**src/rtl/fifo_wr_arb.sv**
```systemverilog
// rtl/fifo_wr_arb.sv - round-robin 4-requester arbiter feeding one FIFO write port with burst-limited tenures
module fifo_wr_arb #(
  parameter int W     = 8,
  parameter int BURST = 4
) (
  input  logic           clk,
  input  logic           reset,
  input  logic [3:0]     iREQ,
  input  logic [4*W-1:0] iD,
  input  logic           iFULL,
  output logic [3:0]     oGNT,
  output logic           oENQ,
  output logic [W-1:0]   oD,
  output logic [1:0]     oOWNER,
  output logic           oBUSY
);

  typedef enum logic {IDLE, OWN} state_t;

  state_t     state_q, state_d;
  logic [1:0] ptr_q, ptr_d;
  logic [1:0] owner_q, owner_d;
  logic [7:0] cnt_q, cnt_d;
  logic [1:0] pick;
  logic       last_xfer;

  always_ff @(posedge clk or posedge reset) begin
    if (reset) begin
      state_q <= IDLE;
      ptr_q   <= 2'd0;
      owner_q <= 2'd0;
      cnt_q   <= 8'd0;
    end else begin
      state_q <= state_d;
      ptr_q   <= ptr_d;
      owner_q <= owner_d;
      cnt_q   <= cnt_d;
    end
  end

  // Descending scan so the requester closest to the pointer wins.
  always_comb begin
    pick = ptr_q;
    for (int j = 3; j >= 0; j--) begin
      if (iREQ[ptr_q + 2'(j)]) pick = ptr_q + 2'(j);
    end
  end

  always_comb begin
    oENQ      = (state_q == OWN) & iREQ[owner_q] & ~iFULL;
    oGNT      = oENQ ? (4'b0001 << owner_q) : 4'b0000;
    oD        = oENQ ? iD[owner_q*W +: W] : '0;
    oOWNER    = owner_q;
    oBUSY     = (state_q == OWN);
    last_xfer = oENQ && (cnt_q == 8'(BURST - 1));
  end

  always_comb begin
    state_d = state_q;
    ptr_d   = ptr_q;
    owner_d = owner_q;
    cnt_d   = cnt_q;
    case (state_q)
      IDLE: begin
        if (iREQ != 4'b0000) begin
          owner_d = pick;
          cnt_d   = 8'd0;
          state_d = OWN;
        end
      end
      OWN: begin
        if (oENQ) cnt_d = cnt_q + 8'd1;
        // A stalled owner keeps the port; only a dropped request or a full burst releases it.
        if (!iREQ[owner_q] || last_xfer) begin
          state_d = IDLE;
          ptr_d   = owner_q + 2'd1;
        end
      end
      default: state_d = IDLE;
    endcase
  end

endmodule

```
**config.mk**
```make
export PLATFORM = ihp-sg13g2
export DESIGN_NAME = fifo_wr_arb
export DESIGN_NICKNAME = d
export VERILOG_FILES = /design/src/rtl/fifo_wr_arb.sv
export SDC_FILE = /design/constraint.sdc
export NUM_CORES = 1
export LEC_CHECK = 0
export BUFFER_PORTS_ARGS = -buffer_cell sg13g2_buf_2
export CORE_UTILIZATION = 44
export DETAILED_ROUTE_END_ITERATION = 10
export GPL_TIMING_DRIVEN = 0
export PLACE_DENSITY = 0.77
export SLEW_MARGIN = 10
export SYNTH_ARGS = -nofsm -noshare
export SYNTH_HDL_FRONTEND = slang
export SYNTH_SLANG_ARGS = --single-unit
export TNS_END_PERCENT = 100
```
**constraint.sdc**
```tcl
create_clock -name clk -period 1.05 [get_ports clk]
set_input_delay 0.1575 -clock clk [delete_from_list [all_inputs] [get_ports clk]]
set_output_delay 0.1575 -clock clk [all_outputs]
set_load 0.05 [all_outputs]
```
==> results.txt, run 1 <==
----------------------------------------------------
[CTS]
  Skew-Pair Late Insertion Delay ... 0.17 ns
  Buffer depth of the longest clock path ... 2
  Clock root buffer ... sg13g2_buf_2
  H-tree Lvls ... 1
  Number of hold buffers added after CTS ... 0
  Sink count of the clock tree ... 13
  CTS tree ... built
  CTS buffer count ... 3
  CTS clk-pin slew, worst paths ... ~0.070 ns

[Global route]
  Via count of the first global-routing pass ... 1163
  Overall fraction of global-route tracks in use ... 7.583%
  First-pass GRT wire length ... approximately 8400 µm
  Remaining Overflow, GRT ... 0
  Antenna violations before repair ... 0
  Largest net degree at the start of global routing ... 9

[Synth]
  Post-Syn Area per Cell ... 16.67 µm²
  Share of the yosys chip area belonging to registers ... 32.93%
  Post-Syn Nets ... around 160
  XOR/XNOR Fraction of Synth Area ... 0.7505%
  Post-synthesis instance area ... between 1500 and 2000 µm²
  Combinational family with the most area after synthesis ... simple AND/OR/NAND/NOR gates
  Synthesized instance count ... 116
  Share of the synthesized area in compound gates (AO/OA/AOI/OAI) ... a little over an eighth
  Flip-flop and latch count after synthesis ... 13
  Mux share of post-synthesis cell area ... 19.61%
  Synth Warn # ... 1
  Unique masters post-synth ... 31
  Synthesized-area fraction occupied by and/or/nand/nor cells ... 24.11%

[Detailed routing]
  Post-detailed-route count of antenna-violating nets ... 0
  Vias after detailed routing ... between 1000 and 1500
  Wire per inst ... ~32 µm
  DR DRC count ... 0
  DRT iter0 DRCs ... approximately 150
  Pre-Repair DR Iteration Count ... 4
  Metal4 Routed Length ... 415 µm
  Total wire length ... around 6300 µm
  Detailed-routing wirelength on Metal2 ... between 3000 and 4000 µm
  Per-cell via count in the routed design ... ~6.8
  Routed wire length on Metal3 ... about 1900 µm

[Critical path]
  Crit start category ... flop
  Type of destination of the critical path ... output port
  Arrival time at the worst endpoint ... 1.10 ns
  CP Max Fanout ... 8
  Worst path required time ... between 0.8 and 0.9 ns
  Classification of the worst setup path ... reg -> out

[Min path]
  Hold WC Path Type ... in -> reg

[Floorplanning]
  Top-Level Pins ... 55
  Well-tap cell count ... 0
  Chip Height ... 101.3 µm
  Initial standard-cell utilization of the core ... between 40% and 50%
  Cell Rows ... 17
  Width of the chip ... 101.3 µm
  Core region area ... ~4200 µm²
  Die ar. ... approximately 10000 µm²

[STA]
  Worst slew margin relative to its limit ... between 90% and 100%
  Final hold violations ... 0
  Maximum clock frequency ... 794.9 MHz
  RSZ-0062 raised after global routing ... yes
  Final worst-path setup slack ... -0.2080 ns
  Clock skew after layout ... between 0.004 and 0.005 ns
  Total Negative Setup Slacks ... -2.484 ns
  Ratio of final minimum period to clock period ... 119.8%
  Max-fanout violation count ... 0
  Worst slew pin tran ... 0.2303 ns
  Tmin final ... 1.258 ns
  Worst hold margin ... 0.2746 ns
  Final count of pins violating max slew ... 0
  Setup-failing EPs final ... 23

[Outcome]
  Failing checks ... negative setup slack
  Run status ... finished with violations

[Power and ir drop]
  Power density of the placed cells ... 1102 nW/µm²
  Leakage Power ... 0.1085 µW
  Peak supply drop ... 16370 µV

[Cells and area]
  Diode insertion count for antenna repair ... 0
  Final nets ... between 200 and 250
  Layout cell share with drive strength beyond 1 ... 49.48%
  Non-Filler Cell Area, Final ... 3095 µm²
  Non-Filler Instances ... 194
  Layout Area Growth over Synthesis ... 60.04%

[Placed design]
  Count of input and output buffers ... 54
  Post-Place Cell Area ... approximately 2500 µm²
  Placed wire-length estimate ... 4204 µm
  Final weighted congestion in routability-driven placement ... between 0.4 and 0.5
  Worst setup slack before clock tree synthesis ... -0.3009 ns
  Total instance count after detailed placement ... 176

[Job]
  Max_cap viols ... 0

----------------------------------------------------
[where the power goes]
group,internal (µW),switching (µW),total (µW)
clock network,60.3,99.8,160
logic,1220,977,2200
registers,912,142,1050
[kinds of logic (layout without fill, tap and decap cells)]
group           count (synthesis)  count (layout)
xor+xnor                        1               1
simple gates                   47              47
mux                            11              11
compound gates                 26              26
buf+inv                        18              96
flops                          13              13
[final cells by class]
type	count	area [µm²]
Buffer	4	101.6
Multi-Input combinational cell	85	1178
Timing Repair Buffer	76	1054
Inverter	12	87.09
Clock inverter	1	5.443
Clock buffer	3	27.22
Sequential cell	13	642.3
Fill cell	174	1130
[path summary, 6_finish.rpt]
kind                                        from                     to  slack [ns]  cells after the start
setup / recovery           oOWNER[1]$_DFFE_PP0P_                  oD[4]       -0.21                      7
hold / removal                           iREQ[3]  oOWNER[1]$_DFFE_PP0P_        0.27                      3
setup reg to reg           oOWNER[1]$_DFFE_PP0P_   cnt_q[0]$_DFFE_PP0P_       -0.10                      6
hold reg to reg             cnt_q[2]$_DFFE_PP0P_   cnt_q[2]$_DFFE_PP0P_        0.34                      2
max in group asynchronous                  reset   cnt_q[0]$_DFFE_PP0P_        0.56                      3
min in group asynchronous                  reset  oOWNER[1]$_DFFE_PP0P_        0.39                      3
[synthesized netlist by cell type]
cell type | count | area, µm²
sg13g2_a21o_1 | 1 | 12.70
sg13g2_and2_1 | 10 | 90.72
sg13g2_nor4_2 | 1 | 21.77
sg13g2_o21ai_1 | 15 | 136.1
sg13g2_nand2b_1 | 1 | 9.072
sg13g2_buf_16 | 1 | 45.36
sg13g2_inv_1 | 11 | 59.88
sg13g2_mux2_1 | 2 | 36.29
sg13g2_inv_2 | 1 | 7.258
sg13g2_nand2_1 | 6 | 43.55
sg13g2_and4_1 | 3 | 43.55
sg13g2_a21oi_2 | 1 | 14.52
sg13g2_nand3_1 | 5 | 45.36
sg13g2_buf_8 | 1 | 23.59
sg13g2_nor4_1 | 3 | 32.66
sg13g2_nor3_1 | 1 | 9.072
sg13g2_nand2_2 | 1 | 10.89
sg13g2_or2_1 | 2 | 18.14
sg13g2_xor2_1 | 1 | 14.52
sg13g2_a21oi_1 | 4 | 36.29
sg13g2_nand4_1 | 2 | 21.77
sg13g2_buf_4 | 1 | 14.52
sg13g2_nor2_1 | 4 | 29.03
sg13g2_a221oi_1 | 3 | 43.55
sg13g2_mux4_1 | 9 | 342.9
sg13g2_a22oi_1 | 2 | 21.70
sg13g2_or4_1 | 2 | 29.03
sg13g2_buf_1 | 3 | 21.77
sg13g2_nor2b_1 | 4 | 36.29
sg13g2_nand3b_1 | 2 | 25.40
sg13g2_dfrbpq_1 | 13 | 636.9
[per-layer routing]
metal | GRT usage [%] | vias to the layer above | share of wire [%]
Metal5 | 0 | - | 0.048
Metal4 | 0.5198 | 2 | 6.6
Metal3 | 8.227 | 73 | 31
Metal2 | 23.96 | 637 | 62
Metal1 | - | 602 | -
[state kept, by name, summed over array words and instances, names as in the netlist]
signal,count
oOWNER,2
cnt_q,8
oBUSY,1
ptr_q,2
[metrics by stage]
step | utilization [%] | power, µW
after global placement | 59.08 | 2561
after CTS | 69.04 | 3132
final | 73.25 | 3411
after detailed placement | 60.11 | 2633
after global routing | 73.25 | 3552
after floorplan | - | 2262
[critical path: stages (launching register included)]
cell and delay [ns]:
sg13g2_dfrbpq_2 0.24, sg13g2_mux4_1 0.27, sg13g2_nand2_2 0.06, sg13g2_inv_4 0.04
sg13g2_buf_16 0.07, sg13g2_buf_16 0.07, sg13g2_and2_2 0.09, sg13g2_buf_8 0.09
[repair_timing]
item,4_1_cts,5_1_grt
gates cloned,0,0
pin swaps,4,4
setup buffers,12,10
resized for setup,42,19
setup endpoints to repair,23,23
[placed cells by master, fill, tap and decap left out]
cell and count:
sg13g2_a21o_1 1, sg13g2_a21oi_1 4, sg13g2_a21oi_2 1, sg13g2_a221oi_1 3
sg13g2_a22oi_1 2, sg13g2_and2_1 2, sg13g2_and2_2 8, sg13g2_and4_1 3
sg13g2_buf_1 11, sg13g2_buf_16 6, sg13g2_buf_2 50, sg13g2_buf_8 16
sg13g2_dfrbpq_1 10, sg13g2_dfrbpq_2 3, sg13g2_inv_1 9, sg13g2_inv_2 2
sg13g2_inv_4 1, sg13g2_inv_8 1, sg13g2_mux2_1 2, sg13g2_mux4_1 9
sg13g2_nand2_1 4, sg13g2_nand2_2 3, sg13g2_nand2b_2 1, sg13g2_nand3_1 5
sg13g2_nand3b_1 2, sg13g2_nand4_1 2, sg13g2_nor2_1 4, sg13g2_nor2b_1 3
sg13g2_nor2b_2 1, sg13g2_nor3_1 1, sg13g2_nor4_1 1, sg13g2_nor4_2 3
sg13g2_o21ai_1 15, sg13g2_or2_1 2, sg13g2_or4_1 2, sg13g2_xor2_1 1
Note: power is estimated with default switching activity, not from simulation.
==> inputs of run 2 (changes only) <==
--- a/config.mk
+++ b/config.mk
@@ -10,6 +10,8 @@
 export DETAILED_ROUTE_END_ITERATION = 10
 export GPL_TIMING_DRIVEN = 0
 export PLACE_DENSITY = 0.77
+export REMOVE_ABC_BUFFERS = 1
+export SKIP_CTS_REPAIR_TIMING = 1
 export SLEW_MARGIN = 10
 export SYNTH_ARGS = -nofsm -noshare
 export SYNTH_HDL_FRONTEND = slang
==> run 2 against run 1 <==
The run still ends with negative setup slack unresolved. Clock power about the same. Cell count grew 3.1%. Cell area shrank 4.3%. Combinational power fell by 9.1%. Critical path type unchanged. Critical endpoint is now oD[6]. Highest routed layer is now Metal4.
==> results.txt, run 2 (synthesized netlist as in run 1, its figures left out) <==
----------------------------------------------------
[STA]
  Final count of pins violating max slew ... 0 (unchanged)
  Tmin final ... 1.345 ns (was 1.258 ns)
  Worst slew margin relative to its limit ... 91.38% (was 90.82%)
  Worst slew pin tran ... 0.2162 ns (was 0.2303 ns)
  Maximum clock frequency ... 743.5 MHz (was 794.9 MHz)
  Ratio of final minimum period to clock period ... 128.1% (was 119.8%)
  Final hold violations ... 0 (unchanged)
  Max-fanout violation count ... 0 (unchanged)
  RSZ-0062 raised after global routing ... yes (unchanged)
  Final worst-path setup slack ... -0.2949 ns (was -0.2080 ns)
  Setup-failing EPs final ... 23 (unchanged)
  Clock skew after layout ... 0.001432 ns (was 0.004801 ns)

[Critical path]
  Arrival time at the worst endpoint ... 1.19 ns (was 1.10 ns)
  Register-to-Register Setup Slack ... -0.22 ns (was -0.10 ns)
  Classification of the worst setup path ... reg -> out (unchanged)
  Worst path required time ... 0.89 ns (about the same)
  CP Max Fanout ... 8 (unchanged)
  Endpoint of the worst-slack reg-to-reg timing path ... cnt_q[7]$_DFFE_PP0P_ (was cnt_q[0]$_DFFE_PP0P_)
  Type of destination of the critical path ... output port (unchanged)
  Reg-to-Reg Start ... oOWNER[1]$_DFFE_PP0P_ (unchanged)
  Number of cells on the worst reg-to-reg path ... 10 (was 6)
  Crit start category ... flop (unchanged)

[Detailed routing]
  Post-detailed-route count of antenna-violating nets ... 0 (unchanged)
  Pre-Repair DR Iteration Count ... 4 (unchanged)
  Total wire length ... 5476 µm (was 6258 µm)
  Routed wire length on Metal3 ... 2563 µm (was 1931 µm)
  Wire per inst ... 27.38 µm (was 32.26 µm)
  Vias after detailed routing ... 1201 (was 1314)
  Per-cell via count in the routed design ... 6.005 (was 6.773)
  Highest metal layer used by the detailed router ... Metal4 (was Metal5)
  Metal4 Routed Length ... 257 µm (was 415 µm)
  Detailed-routing wirelength on Metal2 ... 2655 µm (was 3906 µm)
  DR DRC count ... 0 (unchanged)
  DRT iter0 DRCs ... 139 (was 151)

[Placed design]
  Post-Place Cell Area ... 2391 µm² (was 2540 µm²)
  Final weighted congestion in routability-driven placement ... 0.6883 (was 0.4546)
  Count of input and output buffers ... 54 (unchanged)
  Placed wire-length estimate ... 4125 µm (was 4204 µm)
  Total instance count after detailed placement ... 174 (was 176)

[CTS]
  Skew-Pair Late Insertion Delay ... 0.17 ns (about the same)
  Clock root buffer ... sg13g2_buf_2 (unchanged)
  Sink count of the clock tree ... 13 (unchanged)
  CTS clk-pin slew, worst paths ... 0.07 ns (about the same)
  CTS tree ... built (unchanged)
  Buffer depth of the longest clock path ... 2 (unchanged)
  CTS buffer count ... 3 (unchanged)
  H-tree Lvls ... 1 (unchanged)

[Power and ir drop]
  Overall power consumption ... 3202 µW (was 3411 µW)
  Switch share ... 35.76% (was 35.74%)
  Leakage Power ... 0.1101 µW (was 0.1085 µW)
  Share of power burned in registers ... 32.6% (was 30.9%)
  Power density of the placed cells ... 1081 nW/µm² (was 1102 nW/µm²)
  Relative contribution of the clock network to total power ... 5.0% (was 4.7%)
  Fraction of power consumed by combinational cells ... 62.5% (was 64.4%)
  NetSw ... 1145 µW (was 1219 µW)
  Internal Pwr Total ... 2057 µW (was 2192 µW)
  Peak supply drop ... 8960 µV (was 16370 µV)

[Global route]
  Antenna violations before repair ... 0 (unchanged)
  Remaining Overflow, GRT ... 0 (unchanged)
  First-pass GRT wire length ... 7812 µm (was 8359 µm)
  Largest net degree at the start of global routing ... 9 (unchanged)
  Overall fraction of global-route tracks in use ... 6.760% (was 7.583%)
  Via count of the first global-routing pass ... 1113 (was 1163)

[Cells and area]
  Layout Area Growth over Synthesis ... 53.19% (was 60.04%)
  Register with the most flip-flops ... cnt_q (unchanged)
  Non-Filler Cell Area, Final ... 2963 µm² (was 3095 µm²)
  Flip-flop count of the largest register, all copies and words added ... 8 (unchanged)
  Most common cell after layout, fill and taps aside ... sg13g2_buf_2 (unchanged)
  Non-Filler Instances ... 200 (was 194)
  Layout cell share with drive strength beyond 1 ... 40.00% (was 49.48%)
  Footprint of the flip-flops and latches ... 642.3 µm² (unchanged)
  Diode insertion count for antenna repair ... 0 (unchanged)
  Area of combinational cells with multiple inputs ... 1159 µm² (was 1178 µm²)
  Filler cell count in the final layout ... 184 (was 174)
  Leading cell types in the layout, fill and taps excluded ... sg13g2_buf_2 (46), sg13g2_buf_1 (22), sg13g2_buf_8 (19) (was sg13g2_buf_2 (50), sg13g2_buf_8 (16), sg13g2_o21ai_1 (15))
  Final nets ... 240 (was 234)

[Min path]
  Launch point of the worst hold path ... iREQ[3] (unchanged)
  Hold Path Depth ... 3 (unchanged)
  End point of the worst hold path ... oOWNER[1]$_DFFE_PP0P_ (unchanged)
  Hold WC Path Type ... in -> reg (unchanged)

[Outcome]
  Failing checks ... negative setup slack (unchanged)
  Run status ... finished with violations (unchanged)

[Floorplanning]
  Well-tap cell count ... 0 (unchanged)
  Die ar. ... 10260 µm² (unchanged)
  Initial standard-cell utilization of the core ... 45.77% (unchanged)
  Top-Level Pins ... 55 (unchanged)
  Core region area ... 4226 µm² (unchanged)
  Chip Height ... 101.3 µm (unchanged)
  Width of the chip ... 101.3 µm (unchanged)
  Cell Rows ... 17 (unchanged)

[Job]
  Max_cap viols ... 0 (unchanged)

----------------------------------------------------
[run 2: cell types whose count changed in the layout (fill, tap and decap cells not counted)]
cell	change
sg13g2_nand2b_2	-1
sg13g2_and2_1	+7
sg13g2_inv_1	+3
sg13g2_buf_1	+11
sg13g2_and2_2	-7
sg13g2_buf_16	-5
sg13g2_inv_2	-2
sg13g2_buf_8	+3
sg13g2_inv_8	-1
sg13g2_nand2b_1	+1
sg13g2_buf_2	-4
sg13g2_buf_4	+1
[run 2: area by class of cell]
class                           count  share of cell area, %
Multi-Input combinational cell     85                  39.13
Timing Repair Buffer               86                  35.70
Inverter                           12                  2.388
Clock inverter                      1                 0.1837
Sequential cell                    13                  21.68
Clock buffer                        3                 0.9186
[run 2: layer usage]
layer	vias up	GRT usage, %
Metal5	-	0
Metal4	0	0.1418
Metal3	57	11.06
Metal2	531	16.59
Metal1	613	-
[run 2: how the worst max path moves through the flow]
stage               cells past startpoint                   from  slack [ns]                    to
floorplan                               4  oOWNER[1]$_DFFE_PP0P_       -0.53                 oD[0]
CTS                                     9  oOWNER[1]$_DFFE_PP0P_       -1.12                 oD[7]
global placement                        4  oOWNER[1]$_DFFE_PP0P_       -0.47  cnt_q[7]$_DFFE_PP0P_
detailed placement                      9  oOWNER[1]$_DFFE_PP0P_       -0.90                 oD[7]
global route                            8  oOWNER[1]$_DFFE_PP0P_       -0.35                 oD[4]
finish                                  8  oOWNER[1]$_DFFE_PP0P_       -0.29                 oD[6]
[run 2: critical path, cell delays in order, from the launching register on]
cell and delay [ns]:
sg13g2_dfrbpq_2 0.21, sg13g2_buf_8 0.08, sg13g2_buf_16 0.07, sg13g2_mux4_1 0.24
sg13g2_nand2_2 0.09, sg13g2_inv_4 0.05, sg13g2_buf_8 0.08, sg13g2_and2_1 0.10
sg13g2_buf_8 0.10
[run 2: power groups by stage]
stage | clock network [µW] | logic, µW | registers, µW
finish | 159 | 2000 | 1040
global route | 178 | 2110 | 1060
CTS | 160 | 1430 | 1020
detailed placement | 0 | 1430 | 1030
global placement | 0 | 1180 | 1180
floorplan | 0 | 877 | 1200
[run 2: metrics by stage]
stage / hold WS, ns / setup WS (ns) / TNS (ns) / utilization (%)
6_report: 0.2575 / -0.2949 / -3.752 / 70.12
5_1_grt: 0.2581 / -0.3515 / -4.925 / 70.12
4_1_cts: 0.2497 / -1.116 / -19.31 / 57.36
3_5_place_dp: 0.3124 / -0.9037 / -15.97 / 56.59
3_3_place_gp: 0.3045 / -0.4684 / -8.354 / 54.87
2_1_floorplan: 0.2868 / -0.5303 / -9.889 / -
==> inputs of run 3 (changes only) <==
--- a/config.mk
+++ b/config.mk
@@ -11,7 +11,6 @@
 export GPL_TIMING_DRIVEN = 0
 export PLACE_DENSITY = 0.77
 export REMOVE_ABC_BUFFERS = 1
-export SKIP_CTS_REPAIR_TIMING = 1
 export SLEW_MARGIN = 10
 export SYNTH_ARGS = -nofsm -noshare
 export SYNTH_HDL_FRONTEND = slang
==> run 3 against run 2 <==
The flow still finishes with violations (negative setup slack). Largest cell class unchanged. Critical path depth did not move. Cell area up 2.7%. Wire length up 5.2%. Sequential cell count did not move. Sequential power about the same.
==> results.txt, run 3 (synthesized netlist as in run 1, its figures left out) <==
----------------------------------------------------
[Cells and area]
  Flip-flop count of the largest register, all copies and words added ... 8 (unchanged)
  Final nets ... 235 (was 240)
  Register with the most flip-flops ... cnt_q (unchanged)
  Leading cell types in the layout, fill and taps excluded ... sg13g2_buf_2 (44), sg13g2_buf_8 (20), sg13g2_o21ai_1 (15) (was sg13g2_buf_2 (46), sg13g2_buf_1 (22), sg13g2_buf_8 (19))
  Diode insertion count for antenna repair ... 0 (unchanged)
  Non-Filler Instances ... 195 (was 200)
  Most common cell after layout, fill and taps aside ... sg13g2_buf_2 (unchanged)
  Layout cell share with drive strength beyond 1 ... 44.62% (was 40.00%)
  Utilization of the core after routing ... 72.01% (was 70.12%)
  Non-Filler Cell Area, Final ... 3043 µm² (was 2963 µm²)
  Layout Area Growth over Synthesis ... 57.32% (was 53.19%)

[STA]
  Worst slew margin relative to its limit ... 91.01% (was 91.38%)
  Tmin final ... 1.335 ns (was 1.345 ns)
  Final hold violations ... 0 (unchanged)
  Final count of pins violating max slew ... 0 (unchanged)
  Ratio of final minimum period to clock period ... 127.1% (was 128.1%)
  Worst hold margin ... 0.2586 ns (was 0.2575 ns)
  RSZ-0062 raised after global routing ... yes (unchanged)
  Worst slew pin tran ... 0.2253 ns (was 0.2162 ns)
  Max-fanout violation count ... 0 (unchanged)
  Maximum clock frequency ... 749.3 MHz (was 743.5 MHz)
  Clock skew after layout ... 0.002397 ns (was 0.001432 ns)
  Setup-failing EPs final ... 23 (unchanged)
  Final worst-path setup slack ... -0.2847 ns (was -0.2949 ns)

[Floorplanning]
  Initial standard-cell utilization of the core ... 45.77% (unchanged)
  Die ar. ... 10260 µm² (unchanged)
  Chip Height ... 101.3 µm (unchanged)
  Cell Rows ... 17 (unchanged)
  Top-Level Pins ... 55 (unchanged)
  Width of the chip ... 101.3 µm (unchanged)
  Well-tap cell count ... 0 (unchanged)
  Core region area ... 4226 µm² (unchanged)

[Detailed routing]
  Total wire length ... 5763 µm (was 5476 µm)
  Per-cell via count in the routed design ... 6.251 (was 6.005)
  DRT iter0 DRCs ... 131 (was 139)
  Post-detailed-route count of antenna-violating nets ... 0 (unchanged)
  DR DRC count ... 0 (unchanged)
  Vias after detailed routing ... 1219 (was 1201)
  Pre-Repair DR Iteration Count ... 4 (unchanged)
  Wire per inst ... 29.55 µm (was 27.38 µm)

[CTS]
  Buffer depth of the longest clock path ... 2 (unchanged)
  Skew-Pair Late Insertion Delay ... 0.17 ns (about the same)
  CTS buffer count ... 3 (unchanged)
  CTS tree ... built (unchanged)
  CTS clk-pin slew, worst paths ... 0.08 ns (was 0.07 ns)
  Sink count of the clock tree ... 13 (unchanged)
  H-tree Lvls ... 1 (unchanged)
  Clock root buffer ... sg13g2_buf_2 (unchanged)

[Placed design]
  Total instance count after detailed placement ... 174 (unchanged)
  Count of input and output buffers ... 54 (unchanged)
  Final weighted congestion in routability-driven placement ... 0.6883 (unchanged)
  Post-Place Cell Area ... 2391 µm² (unchanged)
  Placed wire-length estimate ... 4125 µm (unchanged)

[Global route]
  Overall fraction of global-route tracks in use ... 7.743% (was 6.760%)
  Antenna violations before repair ... 0 (unchanged)
  First-pass GRT wire length ... 8841 µm (was 7812 µm)
  Remaining Overflow, GRT ... 0 (unchanged)
  Via count of the first global-routing pass ... 1223 (was 1113)
  Largest net degree at the start of global routing ... 9 (unchanged)

[Critical path]
  Arrival time at the worst endpoint ... 1.18 ns (was 1.19 ns)
  Type of destination of the critical path ... output port (unchanged)
  Worst path required time ... 0.89 ns (about the same)
  CP Max Fanout ... 8 (unchanged)
  Crit start category ... flop (unchanged)
  Classification of the worst setup path ... reg -> out (unchanged)

[Power and ir drop]
  Peak supply drop ... 7516 µV (was 8960 µV)
  Overall power consumption ... 3381 µW (was 3202 µW)
  Leakage Power ... 0.1085 µW (was 0.1101 µW)
  Power density of the placed cells ... 1111 nW/µm² (was 1081 nW/µm²)

[Outcome]
  Run status ... finished with violations (unchanged)
  Failing checks ... negative setup slack (unchanged)

[Job]
  Max_cap viols ... 0 (unchanged)

[Min path]
  Hold WC Path Type ... in -> reg (unchanged)

----------------------------------------------------
-- run 3: changes by cell type in the layout (fill, tap and decap cells not counted) --
| cell | before | now |
|---|---|---|
| sg13g2_and2_1 | 9 | 7 |
| sg13g2_and2_2 | 1 | 3 |
| sg13g2_buf_1 | 22 | 13 |
| sg13g2_buf_16 | 1 | 3 |
| sg13g2_buf_2 | 46 | 44 |
| sg13g2_buf_4 | 1 | 4 |
| sg13g2_buf_8 | 19 | 20 |
| sg13g2_inv_1 | 12 | 11 |
| sg13g2_inv_2 | 0 | 1 |
-- run 3: worst paths after layout --
kind,start,to,slack (ns),cells after the start
max,oOWNER[1]$_DFFE_PP0P_,oD[6],-0.28,8
min,iREQ[3],oOWNER[1]$_DFFE_PP0P_,0.26,3
max reg2reg,oOWNER[1]$_DFFE_PP0P_,ptr_q[1]$_DFFE_PP0P_,-0.21,7
min reg2reg,cnt_q[2]$_DFFE_PP0P_,cnt_q[2]$_DFFE_PP0P_,0.33,2
max in group asynchronous,reset,cnt_q[2]$_DFFE_PP0P_,0.58,3
min in group asynchronous,reset,cnt_q[4]$_DFFE_PP0P_,0.36,3
-- run 3: where the power goes --
part	internal (µW)	switching, µW	total, µW
combinational	1210	962	2170
sequential	911	135	1050
clock	60.4	102	162
total	2180	1200	3380
-- run 3: metal layers --
| metal | routed length, µm | vias to the layer above | GRT usage (%) |
|---|---|---|---|
| Metal3 | 2647 | 62 | 12.03 |
| Metal4 | 364 | 0 | 0.1418 |
| Metal5 | 0 | - | 0 |
| Metal2 | 2751 | 552 | 19.90 |
| Metal1 | - | 605 | - |
-- run 3: through the flow --
stage	setup TNS [ns]	setup WS (ns)
global placement	-8.354	-0.4684
floorplan	-9.889	-0.5303
finish	-4.515	-0.2847
CTS	-3.542	-0.2522
detailed placement	-15.97	-0.9037
global route	-5.615	-0.3392
-- run 3: final cells by class --
cell class	instances	area [µm²]
Multi-Input combinational cell	85	1163
Sequential cell	13	642.3
Clock buffer	3	27.22
Inverter	12	72.58
Timing Repair Buffer	81	1132
Fill cell	178	1183
Clock inverter	1	5.443
-- run 3: what timing repair did --
item,in CTS,in global routing
hold buffers,0,0
setup buffers,22,5
gates resized for setup,61,13
pin swaps,13,5
setup endpoints to repair,26,26
-- run 3: worst max-delay path: stages, from the launching register on --
cell	delay, ns
sg13g2_dfrbpq_2	0.21
sg13g2_buf_8	0.08
sg13g2_buf_16	0.07
sg13g2_mux4_1	0.22
sg13g2_nand2_2	0.09
sg13g2_inv_4	0.05
sg13g2_buf_8	0.08
sg13g2_and2_2	0.11
sg13g2_buf_8	0.09
